## src/rtl/branch_predictor.sv

```systemverilog
// Dynamic branch predictor: direct-mapped BTB with a 2-bit saturating
// direction counter per entry, combinational lookup on the fetch PC and
// registered training from the execute stage. Also keeps a saturating
// count of resolved mispredictions.
module branch_predictor #(
  parameter int unsigned DATA_WIDTH = 32,
  parameter int unsigned ENTRIES    = 16
) (
  input  logic                  clk,
  input  logic                  rst,
  input  logic [DATA_WIDTH-1:0] fetch_pc,
  output logic                  predict_valid,
  output logic                  predict_taken,
  output logic [DATA_WIDTH-1:0] predict_target,
  input  logic                  update_en,
  input  logic [DATA_WIDTH-1:0] update_pc,
  input  logic                  update_taken,
  input  logic [DATA_WIDTH-1:0] update_target,
  input  logic                  update_mispredict,
  output logic [31:0]           mispredict_count
);

  localparam int unsigned IDX_BITS = $clog2(ENTRIES);
  localparam int unsigned TAG_BITS = DATA_WIDTH - IDX_BITS - 2;

  // Direction counter encodings
  localparam logic [1:0] CTR_STRONG_NT = 2'b00;
  localparam logic [1:0] CTR_WEAK_NT   = 2'b01;
  localparam logic [1:0] CTR_WEAK_T    = 2'b10;
  localparam logic [1:0] CTR_STRONG_T  = 2'b11;

  // Entry storage; only valid and ctr carry reset state
  logic                  valid_q  [ENTRIES];
  logic [1:0]            ctr_q    [ENTRIES];
  logic [TAG_BITS-1:0]   tag_q    [ENTRIES];
  logic [DATA_WIDTH-1:0] target_q [ENTRIES];

  // Address split for lookup and update ports (pc[1:0] is ignored)
  logic [IDX_BITS-1:0] fetch_idx;
  logic [TAG_BITS-1:0] fetch_tag;
  logic [IDX_BITS-1:0] upd_idx;
  logic [TAG_BITS-1:0] upd_tag;
  logic                unused_pc_bits;

  assign fetch_idx      = fetch_pc[IDX_BITS+1:2];
  assign fetch_tag      = fetch_pc[DATA_WIDTH-1:IDX_BITS+2];
  assign upd_idx        = update_pc[IDX_BITS+1:2];
  assign upd_tag        = update_pc[DATA_WIDTH-1:IDX_BITS+2];
  assign unused_pc_bits = ^{fetch_pc[1:0], update_pc[1:0]};

  // Lookup path
  logic fetch_hit;

  // Combinational BTB lookup; reads pre-update contents (no bypass)
  always_comb begin
    fetch_hit      = valid_q[fetch_idx] && (tag_q[fetch_idx] == fetch_tag);
    predict_valid  = fetch_hit;
    predict_taken  = fetch_hit && ctr_q[fetch_idx][1];
    predict_target = fetch_hit ? target_q[fetch_idx] : '0;
  end

  // Update path decode
  logic       upd_hit;
  logic       upd_write_entry;
  logic [1:0] upd_ctr_cur;
  logic [1:0] upd_ctr_next;

  // Next counter value for the trained entry
  always_comb begin
    upd_hit         = valid_q[upd_idx] && (tag_q[upd_idx] == upd_tag);
    upd_ctr_cur     = ctr_q[upd_idx];
    upd_ctr_next    = upd_ctr_cur;
    upd_write_entry = 1'b0;
    if (update_en) begin
      if (upd_hit) begin
        upd_write_entry = 1'b1;
        if (update_taken) begin
          upd_ctr_next = (upd_ctr_cur == CTR_STRONG_T) ? CTR_STRONG_T
                                                       : upd_ctr_cur + 2'd1;
        end else begin
          upd_ctr_next = (upd_ctr_cur == CTR_STRONG_NT) ? CTR_STRONG_NT
                                                        : upd_ctr_cur - 2'd1;
        end
      end else if (update_taken) begin
        // Taken miss allocates (or evicts an aliasing entry); not-taken misses never allocate
        upd_write_entry = 1'b1;
        upd_ctr_next    = CTR_WEAK_T;
      end
    end
  end

  // BTB array state; tag/target are left unreset since valid masks them
  always_ff @(posedge clk or posedge rst) begin
    if (rst) begin
      for (int unsigned i = 0; i < ENTRIES; i++) begin
        valid_q[i] <= 1'b0;
        ctr_q[i]   <= CTR_WEAK_NT;
      end
    end else if (upd_write_entry) begin
      valid_q[upd_idx] <= 1'b1;
      ctr_q[upd_idx]   <= upd_ctr_next;
      if (update_taken) begin
        tag_q[upd_idx]    <= upd_tag;
        target_q[upd_idx] <= update_target;
      end
    end
  end

  // Saturating misprediction counter
  always_ff @(posedge clk or posedge rst) begin
    if (rst) begin
      mispredict_count <= '0;
    end else if (update_en && update_mispredict && (mispredict_count != '1)) begin
      mispredict_count <= mispredict_count + 32'd1;
    end
  end

endmodule

```

## config.mk

```make
export PLATFORM = ihp-sg13g2
export DESIGN_NAME = branch_predictor
export DESIGN_NICKNAME = d
export VERILOG_FILES = /design/src/rtl/branch_predictor.sv
export SDC_FILE = /design/constraint.sdc
export NUM_CORES = 1
export LEC_CHECK = 0
export BUFFER_PORTS_ARGS = -buffer_cell sg13g2_buf_2
export CORE_AREA = 20 20 432 435
export DETAILED_ROUTE_END_ITERATION = 6
export DIE_AREA = 0 0 452 455
export PLACE_DENSITY = 0.8
export SYNTH_ARGS = -nofsm -noshare
export SYNTH_HDL_FRONTEND = slang
export SYNTH_SLANG_ARGS = --single-unit
```

## constraint.sdc

```tcl
create_clock -name clk -period 3.1 [get_ports clk]
set_input_delay 0.62 -clock clk [delete_from_list [all_inputs] [get_ports clk]]
set_output_delay 0.62 -clock clk [all_outputs]
set_load 0.02 [all_outputs]
```

==> run summary, run 1 <==
status: finished with violations
failing checks: fanout limit, setup timing
DR DRC count: 0
DRT iter0 DRCs: 1,702
Post-CTS Hold Fix Bufs: 0
Worst-path clk slew: 0.02 ns
max-fanout violation count: 1
diode count: 0
Multi-input gate area: 38,920 um2
vias in the first global route: 33,320
initial antenna violation count: 1
Worst Slack Setup Final: -0.4206 ns
Slew Viols, Final: 0
final WL: 186,900 um
Final #Nets: 4,886
startpoint types: input pin
share of cells above drive strength 1: 12.16%
synthesized area per cell: 27.83 um2
Synth area leader: dfrbpq_1
core area: 169,700 um2
final setup fails: 34
sequential fraction of the synthesis area: 53.17%
die area: 205,700 um2
Data required, critical path: 2.48 ns
Final GP Congestion: 0.5151
via/cell ratio: 6.496
wire length of the first global-routing pass: 273,200 um
Worst-Margin Slew: 0.6022 ns
CTS tree: built
Clock Skew: 0.007769 ns
Starting Density: 54.73%
Pre-antenna DRT Iters: 5
IO buf count: 162
commonest non-fill, non-tap cell in the layout: mux2_1
most frequent cells in the layout: mux2_1 (1,052), dfrbpq_1 (1,008), tiehi (928)
Setup TNS: -13.36 ns
Leak: 4586 nW
Ports: 167
post-synth top area share: 53.17%
WP data arrival: 2.90 ns
Synth Warn #: 1
Tapcells: 0
final core occ: 65.16%
ranking of synthesized cells by area: dfrbpq_1 (53%), mux2_1 (21%), mux4_1 (16%), buf_1 (1.8%), buf_16 (1.3%)
clock sink count: 1,008
register area: 49,380 um2
CP max FO: 8
maximum clock frequency: 284.0 MHz
total CTS buffers: 175
Cell variety after synth: 41
DP Worst Slack: -0.7327 ns
CTS max path bufs: 4
post-synthesis cell area: 92,870 um2
area post-placement: 102,000 um2
antenna viol nets, final: 0
via count: 31,090
Clock Latency Late Sink: 0.41 ns
grt ovf: 0
CP endpoint kind: output pin
relative slew slack: 75.98%
fillers: 7,136
max cap viols: 0
Die W: 452 um
die height: 455 um
type of the worst setup path: in -> out
final worst path period share: 113.6%
WL/cell: 39.06 um
Peak VDD IR: 7.843 mV
P&R area growth vs syn: 19.05%
Mapped Cells: 3,337
Tightest Hold Check Type: reg -> reg
Max H-tree Level: 5
row count: 109
min Tclk post-route: 3.521 ns
power density over cell area: 331.1 nW/um2
dominant synthesized flop cell: dfrbpq_1
FF+latch count, synth: 1,008
clk root buf: buf_16
largest net degree at the start of global routing: 17
RSZ-0062 raised after global routing: true
DPL Wire Length: 138,800 um
Hold Vio Cnt, Final: 0
fin area: 110,600 um2
gr usage total: 11.51%
==> cell families after synthesis <==
family | count (synthesis) | share of synthesized area (%)
AND/OR/NAND/NOR | 306 | 3.042
multiplexers | 1450 | 36.77
buffers and inverters | 419 | 4.965
AO/OA/AOI/OAI | 81 | 0.9192
flip-flops | 1008 | 53.17
other | 1 | 0.007815
XOR/XNOR | 72 | 1.125
==> critical path, cell delays in order <==
cell and delay, ns:
buf_16 0.07, buf_16 0.08, mux4_1 0.23, mux4_1 0.23
xnor2_1 0.14, nand4_1 0.28, buf_4 0.16, nor4_2 0.14
buf_2 0.13, nand4_1 0.30, buf_8 0.22, buf_8 0.12
nor2b_1 0.06, buf_2 0.11
==> cell usage after synthesis, types with 11 or more instances <==
master / number
mux2_1: 1052
dfrbpq_1: 1008
mux4_1: 392
buf_1: 226
buf_2: 95
nor2_1: 57
nor2b_1: 50
xnor2_1: 50
nand2_1: 39
inv_1: 28
buf_4: 27
buf_16: 26
a22oi_1: 25
o21ai_1: 25
nand4_1: 23
xor2_1: 22
nand3_1: 21
nand2b_1: 19
and2_1: 17
buf_8: 16
nor3_1: 16
or2_1: 16
a21oi_1: 15
nor2_2: 13
nor4_1: 11
==> worst paths after layout <==
kind | startpoint | endpoint | slack [ns] | cells past startpoint
worst max-delay path | fetch_pc[2] | predict_target[3] | -0.42 | 14
min in group asynchronous | rst | ctr_q[15] | 0.59 | 2
worst min-delay path | mispredict_count[16] | mispredict_count[16] | 0.29 | 1
worst max register to register | tag_q[10][4] | ctr_q[24] | 0.68 | 12
worst min register to register | mispredict_count[16] | mispredict_count[16] | 0.29 | 1
max in group asynchronous | rst | valid_q[14] | 1.77 | 5
==> sequential cells by signal, summed over array words and instances (netlist names) <==
name and flops:
target_q 512, ctr_q 32, valid_q 16, tag_q 416, mispredict_count 32
==> metrics by stage <==
step | hold WS (ns) | cells | power [mW]
floorplan | 0.2982 | 4264 | 23.30
global placement | 0.2777 | 4603 | 24.10
detailed placement | 0.2813 | 4603 | 24.23
CTS | 0.2895 | 4784 | 36.56
global route | 0.3068 | 4785 | 37.47
finish | 0.2878 | 4785 | 36.60
==> report_power, final <==
part	total (mW)	switching, mW	internal (mW)
logic	3.50	1.33	2.16
registers	20.7	0.792	19.9
clock network	12.4	4.06	8.31
total	36.6	6.19	30.4
==> cell type report <==
| cell class | count | share of cell area [%] |
|---|---|---|
| clock buffers | 177 | 7.262 |
| inverters | 29 | 0.1444 |
| multi-input cells | 1909 | 35.20 |
| flip-flops and latches | 1008 | 44.66 |
| tie cells | 928 | 6.092 |
| repair buffers | 734 | 6.633 |
==> routing by layer <==
layer	global-route usage (%)	vias to the layer above	wire [um]	share of wire, %
Metal1	-	15620	-	-
Metal2	27.89	14760	98460	53
Metal5	0	-	148	0.079
Metal4	0.2344	20	5085	2.7
Metal3	18.70	688	83200	45
==> timing repair <==
item / CTS / global route
pin swaps: 11 / 5
cloned: 0 / 0
resized for setup: 40 / 10
setup buffers: 4 / 1
hold endpoints to repair: 0 / 0
setup endpoints to repair: 34 / 34
Note: power is estimated with default switching activity, not from simulation.
==> inputs of run 2 (changes only) <==
--- a/config.mk
+++ b/config.mk
@@ -6,10 +6,10 @@
 export NUM_CORES = 1
 export LEC_CHECK = 0
 export BUFFER_PORTS_ARGS = -buffer_cell sg13g2_buf_2
-export CORE_AREA = 20 20 432 435
+export CORE_AREA = 17 17 429 432
 export DETAILED_ROUTE_END_ITERATION = 6
-export DIE_AREA = 0 0 452 455
-export PLACE_DENSITY = 0.8
+export DIE_AREA = 0 0 446 449
+export PLACE_DENSITY = 0.78
 export SYNTH_ARGS = -nofsm -noshare
 export SYNTH_HDL_FRONTEND = slang
 export SYNTH_SLANG_ARGS = --single-unit
==> run summary, run 2 (synthesis gave the netlist of run 1 again) <==
via/cell ratio: 6.486
status: finished with violations
Setup TNS: -15.75 ns
maximum clock frequency: 278.5 MHz
total CTS buffers: 175
Final #Nets: 4,915
grt ovf: 0
final WL: 186,600 um
CTS tree: built
Final GP Congestion: 0.4894
initial antenna violation count: 1
IO buf count: 162
Ports: 167
relative slew slack: 73.27%
share of cells above drive strength 1: 12.42%
clk root buf: buf_16
register area: 49,380 um2
Tapcells: 0
max reg flops: 512
failing checks: fanout limit, setup timing
Data required, critical path: 2.48 ns
Worst-path clk slew: 0.02 ns
Multi-input gate area: 38,960 um2
final worst path period share: 115.8%
max-fanout violation count: 1
Tightest Hold Check Type: reg -> reg
WP data arrival: 2.97 ns
DRT iter0 DRCs: 1,653
P&R area growth vs syn: 19.76%
cell mode on critical path: buf_16
Worst Slack Setup Final: -0.4903 ns
crit-path leading delay family: simple AND/OR/NAND/NOR gates
commonest non-fill, non-tap cell in the layout: mux2_1
Hold Vio Cnt, Final: 0
antenna viol nets, final: 0
type of the worst setup path: in -> out
wire length of the first global-routing pass: 274,100 um
via count: 31,220
placed cell count: 4,631
die area: 200,300 um2
CTS max path bufs: 4
clock sink count: 1,008
Clock Skew: 0.007928 ns
row count: 109
Leak: 4550 nW
largest net degree at the start of global routing: 17
Die W: 446 um
max cap viols: 0
Pre-antenna DRT Iters: 5
fin area: 111,200 um2
most frequent cells in the layout: mux2_1 (1,052), dfrbpq_1 (1,008), tiehi (928)
power density over cell area: 329.6 nW/um2
DPL Wire Length: 138,600 um
gr usage total: 11.84%
worst path bufs/invs: 7
diode count: 0
vias in the first global route: 33,610
CP endpoint kind: output pin
Peak VDD IR: 6.052 mV
Worst-Margin Slew: 0.6703 ns
Max H-tree Level: 5
non-filler cells, final: 4,814
Top Registers: target_q (512), tag_q (416)
Clock Latency Late Sink: 0.41 ns
Slew Viols, Final: 0
WL/cell: 38.77 um
Starting Density: 54.79%
RSZ-0062 raised after global routing: true
CP max-delay cell: nand4_1
min Tclk post-route: 3.590 ns
final core occ: 65.62%
DR DRC count: 0
startpoint types: input pin
critical-path cell list: buf_16 -> buf_16 -> buf_16 -> mux4_1 -> mux4_1 -> xnor2_1 -> nand4_1 -> nor4_2 -> buf_2 -> nand4_1 -> buf_8 -> buf_4 -> nor2b_1 -> buf_2
critical path's largest stage delay: 0.32 ns
CP max FO: 7
die height: 449 um
final setup fails: 34
fillers: 7,109
Biggest register: target_q
area post-placement: 102,400 um2
core area: 169,500 um2
## run 2: cell types whose count changed in the layout (fill, tap and decap cells not counted)
cell,previous run,this run
buf_1,375,397
buf_2,263,248
buf_8,51,65
nor2b_1,39,29
nor2b_2,11,21
buf_16,189,194
buf_4,33,36
nand2_1,38,39
nand2_2,1,0
## run 2: layout make-up
| cell class | count | area share, % |
|---|---|---|
| Multi-Input combinational cell | 1909 | 35.03 |
| Sequential cell | 1008 | 44.40 |
| Tie cell | 928 | 6.056 |
| Timing Repair Buffer | 763 | 7.155 |
| Inverter | 29 | 0.1436 |
| Clock buffer | 177 | 7.219 |
## run 2: final timing paths
| path | endpoint | slack, ns | depth (start not counted) | from |
|---|---|---|---|---|
| min | mispredict_count[5] | 0.29 | 1 | mispredict_count[5] |
| max reg2reg | ctr_q[5] | 0.73 | 12 | tag_q[8][4] |
| max | predict_target[30] | -0.49 | 14 | fetch_pc[2] |
| min in group asynchronous | mispredict_count[2] | 0.55 | 2 | rst |
| max in group asynchronous | valid_q[14] | 1.84 | 5 | rst |
| min reg2reg | mispredict_count[5] | 0.29 | 1 | mispredict_count[5] |
## run 2: power by group
part,internal (mW),total (mW),switching (mW)
logic,2.19,3.52,1.32
clock network,8.31,12.4,4.09
registers,19.9,20.7,0.800
## run 2: through the flow
step           worst slack (ns)  hold slack (ns)  total power [mW]
2_1_floorplan          0.002565           0.2982             23.30
3_3_place_gp            -0.8268           0.2772             24.14
3_5_place_dp            -0.8364           0.2865             24.25
4_1_cts                 -0.5018           0.2938             36.61
5_1_grt                 -0.6081           0.3031             37.52
6_report                -0.4903           0.2913             36.66
## run 2: timing repair
| item | in CTS | in global routing |
|---|---|---|
| hold buffers | 0 | 0 |
| pin swaps | 5 | 6 |
| endpoints found under the hold margin | 0 | 0 |
| resized for setup | 37 | 40 |
| endpoints found under the setup margin | 34 | 34 |
| cloned | 0 | 0 |
| setup buffers | 6 | 0 |
## run 2: layer usage
metal	vias up	routed length, um	GRT usage (%)
Metal1	15690	-	-
Metal2	14860	97030	28.04
Metal3	661	84280	19.67
Metal4	10	5260	0.3675
Metal5	-	41	0
